<file path="src/rtl/russian_peasant_unsigned_divider_8.sv">
`timescale 1ns/1ps
`default_nettype none
// ============================================================================
// Module      : russian_peasant_unsigned_divider_8
// Description : Sequential 8-bit / 4-bit unsigned divider. It makes one
//               restoring shift/subtract step per clock, starting with the
//               dividend MSB, and takes 8 iterations per division.
//               Optional feature macro: RP_DIV_ZERO_DETECT_EN. When it is
//               defined, a zero divisor skips the iterations and sets
//               div_by_zero.
// Revision    : 1.0 - initial release
// ============================================================================
module russian_peasant_unsigned_divider_8 (
  input  logic       clk,
  input  logic       rst,
  input  logic       start,
  input  logic [7:0] dividend,
  input  logic [3:0] divisor,
  output logic       busy,
  output logic       done,
  output logic [7:0] quotient,
  output logic [3:0] remainder,
  output logic       div_by_zero
);

  typedef enum logic [1:0] {
    IDLE = 2'd0,
    RUN  = 2'd1,
    DONE = 2'd2
  } state_t;

  state_t     state;
  state_t     state_next;

  // Working registers for the division in progress
  logic [7:0] dvd_q;    // latched dividend, shifted left one bit per step
  logic [3:0] dvs_q;    // latched divisor
  logic [3:0] rem_q;    // partial remainder
  logic [7:0] quo_q;    // quotient bits collected so far
  logic [2:0] cnt_q;    // index of the dividend bit being processed

  // Combinational result of one iteration
  logic [4:0] trial;
  logic       fits;
  logic [3:0] rem_sub;
  logic [3:0] rem_step;
  logic [7:0] quo_step;

  // High when the divisor presented with start is zero and the
  // zero-divisor shortcut is enabled
  logic       zero_in;

`ifdef RP_DIV_ZERO_DETECT_EN
  assign zero_in = (divisor == 4'd0);
`else
  assign zero_in = 1'b0;
`endif

  assign busy = (state != IDLE);
  assign done = (state == DONE);

  // One restoring-division step: bring down the next bit and subtract if it fits.
  // When the subtraction is taken the difference is below the divisor, so it
  // always fits in 4 bits. Wrapping 4-bit subtraction gives the right answer.
  always_comb begin
    trial    = {rem_q, dvd_q[7]};
    fits     = (trial >= {1'b0, dvs_q});
    rem_sub  = trial[3:0] - dvs_q;
    rem_step = fits ? rem_sub : trial[3:0];
    quo_step = {quo_q[6:0], fits};
  end

  // State register
  always_ff @(posedge clk or posedge rst) begin
    if (rst) begin
      state <= IDLE;
    end else begin
      state <= state_next;
    end
  end

  // Next-state logic
  always_comb begin
    state_next = state;
    case (state)
      IDLE: begin
        if (start) begin
          state_next = zero_in ? DONE : RUN;
        end
      end
      RUN: begin
        if (cnt_q == 3'd0) begin
          state_next = DONE;
        end
      end
      DONE: begin
        state_next = IDLE;
      end
      default: begin
        state_next = IDLE;
      end
    endcase
  end

  // Operand capture, iteration datapath and result registers
  always_ff @(posedge clk or posedge rst) begin
    if (rst) begin
      dvd_q     <= 8'd0;
      dvs_q     <= 4'd0;
      rem_q     <= 4'd0;
      quo_q     <= 8'd0;
      cnt_q     <= 3'd0;
      quotient  <= 8'd0;
      remainder <= 4'd0;
    end else begin
      case (state)
        IDLE: begin
          if (start) begin
            dvd_q <= dividend;
            dvs_q <= divisor;
            rem_q <= 4'd0;
            quo_q <= 8'd0;
            cnt_q <= 3'd7;
            if (zero_in) begin
              // The shortcut result matches what the iterations would give
              quotient  <= 8'hFF;
              remainder <= dividend[3:0];
            end
          end
        end
        RUN: begin
          dvd_q <= {dvd_q[6:0], 1'b0};
          rem_q <= rem_step;
          quo_q <= quo_step;
          if (cnt_q != 3'd0) begin
            cnt_q <= cnt_q - 3'd1;
          end else begin
            quotient  <= quo_step;
            remainder <= rem_step;
          end
        end
        default: begin
        end
      endcase
    end
  end

`ifdef RP_DIV_ZERO_DETECT_EN
  logic dz_q;

  // Zero-divisor flag: it is set by the shortcut and cleared by a normal
  // completion. It holds until the next entry into DONE.
  always_ff @(posedge clk or posedge rst) begin
    if (rst) begin
      dz_q <= 1'b0;
    end else if (state == IDLE && start) begin
      if (zero_in) begin
        dz_q <= 1'b1;
      end
    end else if (state == RUN && cnt_q == 3'd0) begin
      dz_q <= 1'b0;
    end
  end

  assign div_by_zero = dz_q;
`else
  assign div_by_zero = 1'b0;
`endif

endmodule
`default_nettype wire

</file>
<file path="config.mk">
export PLATFORM = asap7
export DESIGN_NAME = russian_peasant_unsigned_divider_8
export DESIGN_NICKNAME = d
export VERILOG_FILES = /design/src/rtl/russian_peasant_unsigned_divider_8.sv
export SDC_FILE = /design/constraint.sdc
export NUM_CORES = 1
export LEC_CHECK = 0
export ABC_AREA = 1
export BUFFER_PORTS_ARGS = -buffer_cell BUFx2_ASAP7_75t_R
export CAP_MARGIN = 20
export CELL_PAD_IN_SITES_DETAIL_PLACEMENT = 1
export CELL_PAD_IN_SITES_GLOBAL_PLACEMENT = 2
export CORE_MARGIN = 1.5
export CORE_UTILIZATION = 30
export CORNER = WC
export CTS_CLUSTER_DIAMETER = 30
export DETAILED_ROUTE_END_ITERATION = 10
export PLACE_DENSITY = 0.64
export SETUP_SLACK_MARGIN = 20.0
export SYNTH_ARGS = -nofsm -noshare
export SYNTH_HDL_FRONTEND = slang
export SYNTH_SLANG_ARGS = --single-unit
</file>
<file path="constraint.sdc">
# times in ps, capacitances in fF
create_clock -name clk -period 370 [get_ports clk]
set_input_delay 37 -clock clk [delete_from_list [all_inputs] [get_ports clk]]
set_output_delay 37 -clock clk [all_outputs]
set_load 2 [all_outputs]
</file>
Word-level counts from Yosys, hierarchy flattened. Cells that the tools add are included.

Register bits: 40. Latch bits: 0. Bits in writable memories: 0. ROM bits: 0. Output and inout port bits: 15. Word-level logic and storage cells: 40. Memories kept: 0.

$add $sub $neg: 2. Multiply operators: 0. Div/mod/pow operators: 0. Order comparisons: 1. Eq/ne operators: 5. Shift-type cells: 0. Multiplexer cells: 13. Bitwise logic cells: 1. Reduce and logical (&&, ||, !) cells: 10.

Operator list (count): 8-bit case mux with 2 select lines (1); 7-bit case mux with 2 select lines (1); 4-bit 2-to-1 mux (2); 8-bit 2-to-1 mux (1); 4-bit case mux with 2 select lines (1); 2-bit AND reduction (4); 7-bit 2-to-1 mux (1); 3-bit 2-to-1 mux (2); 2-bit != test, second input constant (3); 3-bit case mux with 2 select lines (1); 5-bit by 4-bit >= comparator with 1-bit output (1); 2-bit 2-to-1 mux (2); 2-bit case mux with 2 select lines (1); 2-bit nonzero test (2); 4-bit subtractor (1); 3-bit zero test (1); 3-bit AND reduction (1); 3-bit nonzero test (1); 3-bit by 1-bit subtractor with 3-bit output, second input constant (1); 2-bit by 1-bit equality test with 1-bit output, second input constant (1); 2-bit equality test, second input constant (1); 2-bit zero test (1); 1-bit NOT (1).

Depth between registers and ports, before layout. Gate-level depths: netlist (run 1).

Word-level depth: 3. Depth in mapped cells: 9. Gate-level depth less buffers: 8.

Worst setup path after synthesis (run 1). Ideal clock, no wire load.

Path kind: register to register. Start: reg dvd_q[7]. End: reg rem_q[0]. Library setup time: 38.4 ps. Data arrival time: 339.3 ps. Data required time: 331.6 ps. Slack: -7.7 ps. Cell stages (with the launch flop): 9. Path buffers: 1. Cell sequence: DFFASRHQNx1 -> NAND2x2 -> NOR2x2 -> OAI21x1 -> AOI21x1 -> BUFx12f -> NAND2x2 -> OAI21x1 -> OAI21x1.

Longest elaborated chain between the ends: 3. Elaborated cells between the ends (all ways): 4. Classes of those cells: 1 x add/sub; 1 x order compare; 2 x mux.

Ends and longest elaborated chain: from (decl) (RTL line 36) `logic [7:0] dvd_q;`; from (signal assigned) (RTL line 119) `dvd_q <= dividend;`; from (signal assigned) (RTL line 132) `dvd_q <= {dvd_q[6:0], 1'b0};`; 4-bit subtractor / 5-bit by 4-bit >= comparator with 1-bit output (equally long branches) (RTL line 68, 67); 4-bit 2-to-1 mux (*) (RTL line 69) `rem_step = fits ? rem_sub : trial[3:0];`; 4-bit case mux with 2 select lines (*) (RTL line 116) `case (state)`; to (signal assigned) (RTL line 133) `rem_q <= rem_step;`; to (decl) (RTL line 38) `logic [3:0] rem_q;`.

Mark *: on every way between the ends. The rest lies on a longest branch, timed or not. A chain may end at the register's enable or synchronous reset.

Worst setup path in the final report (run 1).
Start: reg rem_q[1]. End: reg rem_q[0].

Longest elaborated chain between the ends: 3.

Ends and longest elaborated chain: 5-bit by 4-bit >= comparator with 1-bit output (RTL line 67) `fits = (trial >= {1'b0, dvs_q});`; 4-bit 2-to-1 mux (RTL line 69); 4-bit case mux with 2 select lines (RTL line 116).

Every way passes these cells.

==> key figures, run 1 <==
Clock tree
  • CTS tree: built
  • H-tree Lvls: 2
  • Clk buf depth: 2
  • CTS root buf: BUFx2
  • Num CTS Buffers: 5
  • Clock sink total: 40
  • Clock transition at path regs: 57 ps
  • Later-pin clock latency in the skew report: 80 ps

Setup path
  • Critical path buffer and inverter count: 1
  • CP Data Required Time: 420 ps
  • Critical Path, Cell by Cell: NAND2x1, NAND2x1, OAI21x1, AOI21x1, BUFx6f, NAND2x2, OAI21x1, OAI21x1
  • Worst EP arrival: 413 ps
  • CP Max Fanout: 5
  • Crit Path Class: register to register
  • Slowest cell delay on critical path: between 100 and 150 ps
  • CP Launch Type: register
  • CP most frequent cell: OAI21x1
  • Critical-path top delay cell: DFFASRHQNx1
  • Critical Path Sink Type: register
  • Cell family with most CP delay: flip-flops

Cells and area
  • Finished Core Util: between 40% and 50%
  • Most frequent cells in the layout: 68 x BUFx2, 40 x DFFASRHQNx1, 40 x TIEHIx1
  • Share of layout cells above drive strength 1: 37.3%
  • Nets: 337
  • P&R area growth vs syn: 32.1%
  • Antenna Cells: 0
  • # fillers: 650
  • Final instance area: 40.1 um^2
  • Most common cell after layout, fill and taps aside: BUFx2

Placed design
  • Routability congestion estimate from global placement: 0.493
  • Detailed Place HPWL: 417 um
  • Placed cell area: between 30 and 40 um^2
  • I/O Buffers: 28

STA
  • Final setup fails: 0
  • Final Cycle Share: 97.9%
  • Final Hold Fails: 0
  • RSZ-0062 raised after global routing: true
  • Max-slew violations: 0
  • Worst-Margin Slew: 139 ps
  • Relative slew slack: 56.7%
  • Post-layout min period: 362 ps
  • Worst Skew: 8.37 ps
  • Fmax: 2760 MHz

Synthesis
  • Mapped Cells: around 210
  • #FFs+latches synth: 40
  • Yosys top cell area share: approximately half
  • Netlist Area Pre-Place: around 30 um^2
  • Synth unique cells: 29
  • Mean Syn Cell Area: 0.143 um^2
  • Sequential share of the synthesized area: 49.9%
  • Leading area contributor after synthesis: DFFASRHQNx1
  • Synthesis Warnings: 1
  • Ranking of synthesized cells by area: DFFASRHQNx1 50%, AO21x1 8.3%, INVx1 6.0%

Run
  • Max-Cap Viols: 0

Floorplanning
  • Initial core utilization: 31.1%
  • Number of placement rows: 36
  • Top Ports: 30
  • Die H: ~13 um
  • DIE WIDTH: 13.1 um
  • Core Box Area: ~100 um^2
  • Die area: between 150 and 200 um^2

Hold path
  • Hold Crit Class: input port to asynchronous set/reset pin

Power and ir drop
  • Max IR drop VDD: 4.36 mV
  • Power density over the cells: 15,900 nW/um^2
  • Pleak: about 0.38 uW

Route
  • Wire length per cell: roughly 1.4 um
  • Total wire length: 551 um
  • Vias/cell: between 5 and 6
  • First-pass DRT Iterations: 2
  • Routed Antenna Nets: 0
  • Drt drc: 0
  • Vias: 1,971
  • DRT iter0 DRCs: 31

Global routing
  • Pin count of the biggest net entering global routing: 22
  • Vias in the first global route: 2,004
  • Tot GR Track Use: roughly 4.3%
  • First-pass GRT wire length: between 900 and 1000 um
  • Grt ovf: 0

Status
  • Status: finished clean
layer usage:
layer | wire length, um | track usage [%] | part of all wire, % | vias up
M1 | - | - | - | 826
M2 | 234 | 9.44 | 42 | 1074
M3 | 257 | 8.06 | 47 | 56
M4 | 44 | 2.13 | 8.0 | 15
M5 | 14 | 1.29 | 2.5 | 0
M6 | 0 | 0 | 0 | 0
M7 | 0 | 0 | 0 | -
final timing paths:
check / from / endpoint / slack, ps / depth (start not counted)
min in group clk: dividend[0] / dvd_q[0]$_DFFE_PP0P_ / 7 / 3
worst min register to register: quo_q[0]$_DFFE_PP0P_ / quo_q[0]$_DFFE_PP0P_ / 83 / 1
worst max-delay path: rem_q[1]$_DFFE_PP0P_ / rem_q[0]$_DFFE_PP0P_ / 8 / 8
max in group asynchronous: rst / dvs_q[2]$_DFFE_PP0P_ / 235 / 4
worst min-delay path: rst / quotient[5]$_DFFE_PP0P_ / 3 / 3
worst max register to register: rem_q[1]$_DFFE_PP0P_ / rem_q[0]$_DFFE_PP0P_ / 8 / 8
worst min-delay path: stages:
cell,delay (ps)
BUFx2,23
BUFx2,27
INVx2,54
flip-flops by register name (all words and copies together) (netlist names):
| register | count |
|---|---|
| state | 2 |
| quotient | 8 |
| dvd_q | 8 |
| remainder | 4 |
| quo_q | 7 |
| rem_q | 4 |
| dvs_q | 4 |
| cnt_q | 3 |
layout make-up:
class | count | area [um^2] | share of cell area, %
flip-flops and latches | 40 | 15.2 | 37.8
repair buffers | 77 | 6.40 | 16.0
tie cells | 41 | 1.79 | 4.47
well taps | 72 | 2.10 | 5.23
clock buffers | 8 | 0.948 | 2.36
inverters | 46 | 2.17 | 5.41
multi-input cells | 110 | 11.5 | 28.8
cell families after synthesis:
group                      Yosys count  synth area share (%)
and+or+nand+nor                     45                  14.9
other                                2                 0.288
xor gates and xnor gates             4                  2.11
buffers and inverters               61                  12.0
AOI/OAI and AO/OA                   60                  20.1
adders and majority gates            1                 0.672
DFF                                 40                  49.9
synth_stat cells:
cell type,instances
INVx1,42
DFFASRHQNx1,40
AO21x1,29
NOR2x1,20
NAND2x1,11
BUFx2,9
OAI21x1,9
OA21x2,8
NAND2x2,7
AO32x1,6
AOI21x1,5
BUFx6f,3
NOR2x2,3
XOR2x2,3
INVx2,2
INVx3,2
OR3x1,2
AND3x1,1
AO22x1,1
BUFx12f,1
BUFx3,1
BUFx4f,1
FAx1,1
OA22x2,1
OAI22x1,1
OR2x2,1
TIEHIx1,1
TIELOx1,1
XNOR2x2,1
per-stage QoR:
step / total power (uW) / setup slack (ps) / instances / hold WS, ps / TNS [ps]
final: 638 / 7.82 / 394 / 2.86 / 0
after global routing: 671 / -6.40 / 394 / 0.0261 / -26.7
after CTS: 634 / 8.74 / 388 / 0.858 / 0
after detailed placement: 549 / 15.3 / 362 / 73.8 / 0
after global placement: 548 / 16.3 / 362 / 73.3 / 0
after floorplan: 493 / -3.56 / 252 / 47.6 / -15.4
where the power goes:
group          total [uW]  switching, uW  leakage [uW]  internal [uW]
Combinational         377            188         0.270            188
Sequential            193           24.4        0.0927            168
Clock                68.2           32.5        0.0165           35.7
Total                 638            245         0.379            392
timing repair:
action	in CTS	in global routing
pin swaps	11	2
hold buffers	12	4
cloned	0	0
setup buffers	6	3
gates resized for setup	8	13
hold endpoints to repair	31	4
endpoints found under the setup margin	18	19
(Power assumes the default switching activity.)
==> run 2: changes to the inputs <==
==> constraint.sdc (replaced) <==
# times in ps, capacitances in fF
create_clock -name clk -period 370 [get_ports clk]
set_input_delay 55.5 -clock clk [delete_from_list [all_inputs] [get_ports clk]]
set_output_delay 55.5 -clock clk [all_outputs]
set_load 2 [all_outputs]
==> run 2 against run 1 <==
Against the previous run: combinational power up 4%; maximum frequency down 0.65%; critical path type unchanged; routed wire length down 0.18%; cell area down 0.25%; non-clock buffer count down 6; setup slack worse by 2.4 ps; via count up 1.6%; highest routed layer unchanged.
==> key figures, run 2 (synthesis results as in run 1) <==
Cells and area
  • # fillers: around 630
  • FF+latch area: 15.2 um^2
  • Finished Core Util: between 40% and 50%
  • Multi-input gate area: 11.8 um^2
  • Share of layout cells above drive strength 1: 37.0%
  • Most frequent cells in the layout: 57 x BUFx2, 40 x DFFASRHQNx1, 40 x TIEHIx1
  • Largest regs: dvd_q (8), quotient (8), quo_q (7)
  • Nets: 331
  • P&R area growth vs syn: 31.7%
  • Antenna Cells: 0
  • Most common cell after layout, fill and taps aside: BUFx2

Setup path
  • CP Launch Type: register
  • Critical Path Sink Type: register
  • Worst Setup SP: rem_q[1]$_DFFE_PP0P_
  • Crit Path Class: register to register
  • Reg-to-reg endpoint: rem_q[0]$_DFFE_PP0P_
  • RR Startpoint: rem_q[1]$_DFFE_PP0P_
  • R2R cell count: 8
  • CP Max Fanout: 5
  • End point of the critical path: rem_q[0]$_DFFE_PP0P_
  • R2R Setup Slk: around 5.4 ps
  • CP Data Required Time: 424 ps
  • Worst EP arrival: 418 ps

Route
  • Wire length per cell: ~1.4 um
  • First-pass DRT Iterations: 2
  • Routed Antenna Nets: 0
  • M4 WL post-DR: 43 um
  • Routed length on M2: 236 um
  • Vias/cell: 5.16
  • DRT iter0 DRCs: 41
  • Vias: ~2.0k
  • Total wire length: 550 um
  • Drt drc: 0
  • M3 WL: ~250 um

STA
  • Post-layout min period: 365 ps
  • Final Hold Fails: 0
  • Fmax: between 2000 and 3000 MHz
  • Final Cycle Share: 98.5%
  • Worst-Margin Slew: 86.1 ps
  • Final setup fails: 0
  • Relative slew slack: about three quarters
  • Hold slack final: 11.5 ps
  • Max-slew violations: 0
  • RSZ-0062 raised after global routing: true
  • Worst Skew: 10.2 ps

Floorplanning
  • Number of placement rows: 36
  • Top Ports: 30
  • Die H: 13.1 um
  • Initial core utilization: between 30% and 40%
  • Die area: 171 um^2
  • DIE WIDTH: 13.1 um
  • Core Box Area: 97.6 um^2

Placed design
  • Detailed Place HPWL: 411 um
  • Routability congestion estimate from global placement: around 0.5
  • I/O Buffers: 28

Clock tree
  • Clock transition at path regs: 65 ps
  • Clk buf depth: 2
  • Clock sink total: 40
  • CTS tree: built
  • Num CTS Buffers: 5
  • CTS root buf: BUFx2
  • Later-pin clock latency in the skew report: 83 ps
  • H-tree Lvls: 2

Power and ir drop
  • Pleak: around 0.38 uW
  • Power density over the cells: 15,900 nW/um^2
  • Power Total: approximately 640 uW
  • Max IR drop VDD: 3.66 mV

Status
  • Status: finished clean

Global routing
  • Pin count of the biggest net entering global routing: 29
  • Grt ovf: 0
  • Vias in the first global route: 1,940
  • First-pass GRT wire length: about 900 um
  • Tot GR Track Use: 4.22%

Hold path
  • Hold Crit Class: input port to register

Run
  • Max-Cap Viols: 0
[run 2: cell types whose count changed in the layout (fill, tap and decap cells not counted), moves of 2 or more]
cell and delta:
NOR2x1 -5, INVx1 +2, INVx5 +2, BUFx6f +2, NOR2x2 +5, BUFx10 -2, INVx2 -4, BUFx2 -11
INVx3 +2, BUFx3 +3
[run 2: how the worst min path moves through the flow]
stage	end	slack, ps	cells past startpoint	from
3_3_place_gp	cnt_q[1]$_DFFE_PP0P_	83	2	rst
5_1_grt	dvd_q[3]$_DFFE_PP0P_	2	3	dividend[3]
4_1_cts	cnt_q[1]$_DFFE_PP0P_	0.3	3	rst
6_report	dvd_q[1]$_DFFE_PP0P_	12	3	dividend[1]
3_5_place_dp	cnt_q[1]$_DFFE_PP0P_	83	2	rst
2_1_floorplan	dvs_q[0]$_DFFE_PP0P_	66	1	divisor[0]
[run 2: timing repair]
| action | 4_1_cts | 5_1_grt |
|---|---|---|
| cloned | 0 | 2 |
| endpoints found under the setup margin | 16 | 28 |
| setup buffers | 5 | 7 |
| resized for setup | 6 | 26 |
| hold buffers | 6 | 1 |
| hold endpoints to repair | 17 | 8 |
| pin swaps | 6 | 9 |
[run 2: layer usage]
metal / up-vias / share of wire (%) / GRT usage [%]
M7: - / 0 / 0
M4: 17 / 7.8 / 2.13
M1: 814 / - / -
M2: 1107 / 43 / 9.24
M3: 64 / 46 / 7.97
M5: 0 / 2.9 / 1.39
M6: 0 / 0 / 0
[run 2: area by class of cell]
cell class | instances | area share [%]
Sequential cell | 40 | 37.9
Timing Repair Buffer | 71 | 15.7
Inverter | 46 | 5.46
Clock buffer | 5 | 0.911
Tap cell | 72 | 5.25
Multi-Input combinational cell | 110 | 29.6
Clock inverter | 3 | 0.692
Tie cell | 41 | 4.48
[run 2: report_power, final]
part	leakage, uW	switching [uW]	internal, uW	total (uW)
clock network	0.00931	36.7	15.0	51.6
logic	0.281	191	199	391
registers	0.0927	25.0	168	193
total	0.383	253	382	636
[run 2: worst max-delay path: stages, from the launching register on]
cell and delay [ps]:
DFFASRHQNx1 124, NAND2x1 37, NAND2x1 21, OAI21x1 27, AOI21x1 27, BUFx6f 37, NAND2x2 19, OAI21x1 22
OAI21x1 20
[run 2: through the flow]
step	worst slack (ps)	cell area (um^2)	std cells	TNS, ps
floorplan	-3.56	32.1	252	-15.4
global placement	16.3	36.6	359	0
detailed placement	11.9	36.6	359	0
CTS	5.30	38.2	378	0
global route	-8.34	40.0	388	-57.9
finish	5.44	40.0	388	0
==> run 3: changes to the inputs <==
--- a/config.mk
+++ b/config.mk
@@ -5,7 +5,6 @@
 export SDC_FILE = /design/constraint.sdc
 export NUM_CORES = 1
 export LEC_CHECK = 0
-export ABC_AREA = 1
 export BUFFER_PORTS_ARGS = -buffer_cell BUFx2_ASAP7_75t_R
 export CAP_MARGIN = 20
 export CELL_PAD_IN_SITES_DETAIL_PLACEMENT = 1
@@ -15,7 +14,7 @@
 export CORNER = WC
 export CTS_CLUSTER_DIAMETER = 30
 export DETAILED_ROUTE_END_ITERATION = 10
-export PLACE_DENSITY = 0.64
+export PLACE_DENSITY = 0.63
 export SETUP_SLACK_MARGIN = 20.0
 export SYNTH_ARGS = -nofsm -noshare
 export SYNTH_HDL_FRONTEND = slang
==> run 3 against run 2 <==
Against the previous run: the run now ends with setup timing unresolved; synthesized cell count down 12%; highest routed layer unchanged; cell count down 6.2%; cell area down 2.7%.
==> key figures, run 3 <==
Status
  • Status: complete, but fails checks
  • Failing checks: setup timing

Power and ir drop
  • Power Total: 593 uW
  • Pleak: 0.352 uW
  • Power density over the cells: 15,200 nW/um^2
  • Max IR drop VDD: 3.42 mV

Route
  • DRT iter0 DRCs: 59
  • Routed Antenna Nets: 0
  • Total wire length: 596 um
  • First-pass DRT Iterations: 2
  • M3 WL: 280 um
  • Drt drc: 0
  • M4 WL post-DR: 31 um
  • Vias: 1,991
  • Wire length per cell: 1.64 um
  • Routed length on M2: 260 um
  • Vias/cell: 5.47

Synthesis
  • Synthesis Warnings: 1
  • Mean Syn Cell Area: around 0.15 um^2
  • Sequential share of the synthesized area: 52.5%
  • #FFs+latches synth: 40
  • Most frequent cell after synthesis: DFFASRHQNx1
  • Ranking of synthesized cells by area: DFFASRHQNx1 52%, NAND2x1 7.0%, OA21x2 6.4%
  • Netlist Area Pre-Place: 28.9 um^2
  • Top cells by count, synth: 40 x DFFASRHQNx1, 23 x INVx1, 23 x NAND2x1, 18 x OA21x2, 10 x AOI21x1
  • Synth unique cells: 32
  • Leading area contributor after synthesis: DFFASRHQNx1
  • Largest family of logic cells by synthesized area: compound AO/OA/AOI/OAI gates
  • Post-synthesis xor/xnor area fraction: under 10%
  • Simple-Gate Fraction of Synth Area: 12.7%
  • Adder-cell share of the synthesized area: 0.707%
  • Yosys top cell area share: 52.5%
  • Post-synthesis compound-gate area fraction: a little under a quarter
  • Mapped Cells: between 150 and 200
  • Ys flop type: DFFASRHQNx1
  • Async set-reset flop share out of synthesis: 100%

STA
  • Final Hold Fails: 0
  • Final setup fails: 1
  • Final WS setup: -7.19 ps
  • Setup TNS: -7.19 ps
  • Fmax: 2650 MHz
  • Worst Skew: roughly 9.1 ps
  • Final Cycle Share: 102%
  • Max-slew violations: 0
  • Relative slew slack: ~59%
  • Post-layout min period: 377 ps
  • Worst-Margin Slew: 131 ps
  • RSZ-0062 raised after global routing: true
  • Hold slack final: 21.1 ps

Setup path
  • Crit Path Class: register to register
  • Critical-path top delay cell: DFFASRHQNx1
  • Worst EP arrival: 438 ps
  • CP Data Required Time: 431 ps
  • CP Launch Type: register
  • Critical Path Sink Type: register
  • Critical Path, Cell by Cell: INVx2, AOI22x1, AO221x1, AO21x1, XOR2x2, AO32x1
  • CP Max Fanout: 4
  • Slowest cell delay on critical path: 117 ps
  • RR Startpoint: rem_q[0]$_DFFE_PP0P_
  • Worst Setup SP: rem_q[0]$_DFFE_PP0P_

Placed design
  • Pre-CTS WS: -5.38 ps
  • Placed Cells: 337
  • I/O Buffers: 28
  • Detailed Place HPWL: 422 um
  • Routability congestion estimate from global placement: 0.515

Clock tree
  • Later-pin clock latency in the skew report: 80 ps
  • Clock transition at path regs: 57 ps
  • Clock sink total: 40
  • Num CTS Buffers: 5
  • Clk buf depth: 2
  • CTS tree: built
  • CTS root buf: BUFx2
  • H-tree Lvls: 2

Global routing
  • Tot GR Track Use: under 10%
  • Grt ovf: 0
  • Vias in the first global route: 1,980
  • First-pass GRT wire length: 967 um
  • Pin count of the biggest net entering global routing: 23

Floorplanning
  • Core Box Area: a little over 90 um^2
  • Die H: 12.8 um
  • Number of placement rows: 35
  • Top Ports: 30
  • DIE WIDTH: 12.8 um
  • Die area: 164 um^2
  • Initial core utilization: a little under a third

Cells and area
  • P&R area growth vs syn: 34.8%
  • Nets: 310
  • Largest regs: dvd_q (8), quotient (8), quo_q (7)
  • # fillers: 583
  • Most frequent cells in the layout: 63 x BUFx2, 40 x DFFASRHQNx1, 40 x TIEHIx1
  • Final non-filler cell total: 364
  • Share of layout cells above drive strength 1: 44.6%
  • Most common cell after layout, fill and taps aside: BUFx2
  • Antenna Cells: 0

Hold path
  • Hold Crit Class: input port to asynchronous set/reset pin

Run
  • Max-Cap Viols: 0
## run 3: cell count changes in the layout (fill, tap and decap cells not counted), moves of 7 or more
cell     before  now
AO21x1       28    7
INVx1        39   22
NOR2x2        8    1
OAI21x1       9    2
OAI22x1       1    8
NAND2x1      10   17
OA21x2        8   18
OA211x2       0    7
NOR2x1       15    2
## run 3: path summary, 6_finish.rpt
kind / endpoint / slack (ps) / cells after the start
setup / recovery: rem_q[0]$_DFFE_PP0P_ / -7 / 6
setup reg to reg: rem_q[0]$_DFFE_PP0P_ / -7 / 6
max in group asynchronous: dvd_q[6]$_DFFE_PP0P_ / 230 / 4
min in group clk: dvd_q[0]$_DFFE_PP0P_ / 21 / 4
hold / removal: quotient[3]$_DFFE_PP0P_ / 21 / 3
hold reg to reg: dvd_q[1]$_DFFE_PP0P_ / 82 / 1
## run 3: report_power, final
group / switching, uW / total (uW) / internal (uW)
sequential: 36.3 / 206 / 170
combinational: 158 / 334 / 175
clock: 31.5 / 53.2 / 21.7
total: 226 / 593 / 367
## run 3: metal layers
layer | track usage [%] | vias to the layer above | share of wire (%)
M2 | 10.3 | 1132 | 44
M5 | 1.62 | 0 | 3.9
M4 | 1.62 | 18 | 5.2
M3 | 8.57 | 60 | 47
M6 | 0 | 0 | 0
M1 | - | 781 | -
M7 | 0 | - | 0
## run 3: kinds of logic after synthesis
logic type	Yosys count
AO/OA/AOI/OAI	59
AND/OR/NAND/NOR	41
buffers and inverters	40
flip-flops	40
XOR/XNOR	4
other	2
adder cells (fa/ha/maj)	1
## run 3: final cells by class
| cell class | instances | area (um^2) | share of cell area [%] |
|---|---|---|---|
| tie | 41 | 1.79 | 4.61 |
| sequential | 40 | 15.2 | 39.0 |
| timing repair buffer | 69 | 5.61 | 14.4 |
| tap | 70 | 2.04 | 5.24 |
| clock buffer | 7 | 0.642 | 1.65 |
| timing repair inverter | 1 | 0.0583 | 0.150 |
| inverter | 29 | 1.41 | 3.63 |
| multi-input combinational | 107 | 12.2 | 31.3 |
## run 3: timing repair
| action | CTS | global route |
|---|---|---|
| endpoints found under the hold margin | 23 | 0 |
| pin swaps | 6 | 5 |
| gates cloned | 1 | 2 |
| gates resized for setup | 12 | 6 |
| hold buffers | 6 | 0 |
| setup buffers | 6 | 5 |
| setup endpoints to repair | 23 | 33 |
## run 3: metrics by stage
step	cell area (um^2)	utilization [%]
floorplan	30.9	-
global placement	35.9	38.9
detailed placement	35.9	38.9
CTS	38.0	41.1
global route	38.9	42.1
finish	38.9	42.1
## run 3: worst max-delay path: cells and delay by family (launching register included)
family | cells | cell delay (ps)
xor gates and xnor gates | 1 | 50
buffers and inverters | 1 | 32
DFF | 1 | 117
AOI/OAI and AO/OA | 4 | 157
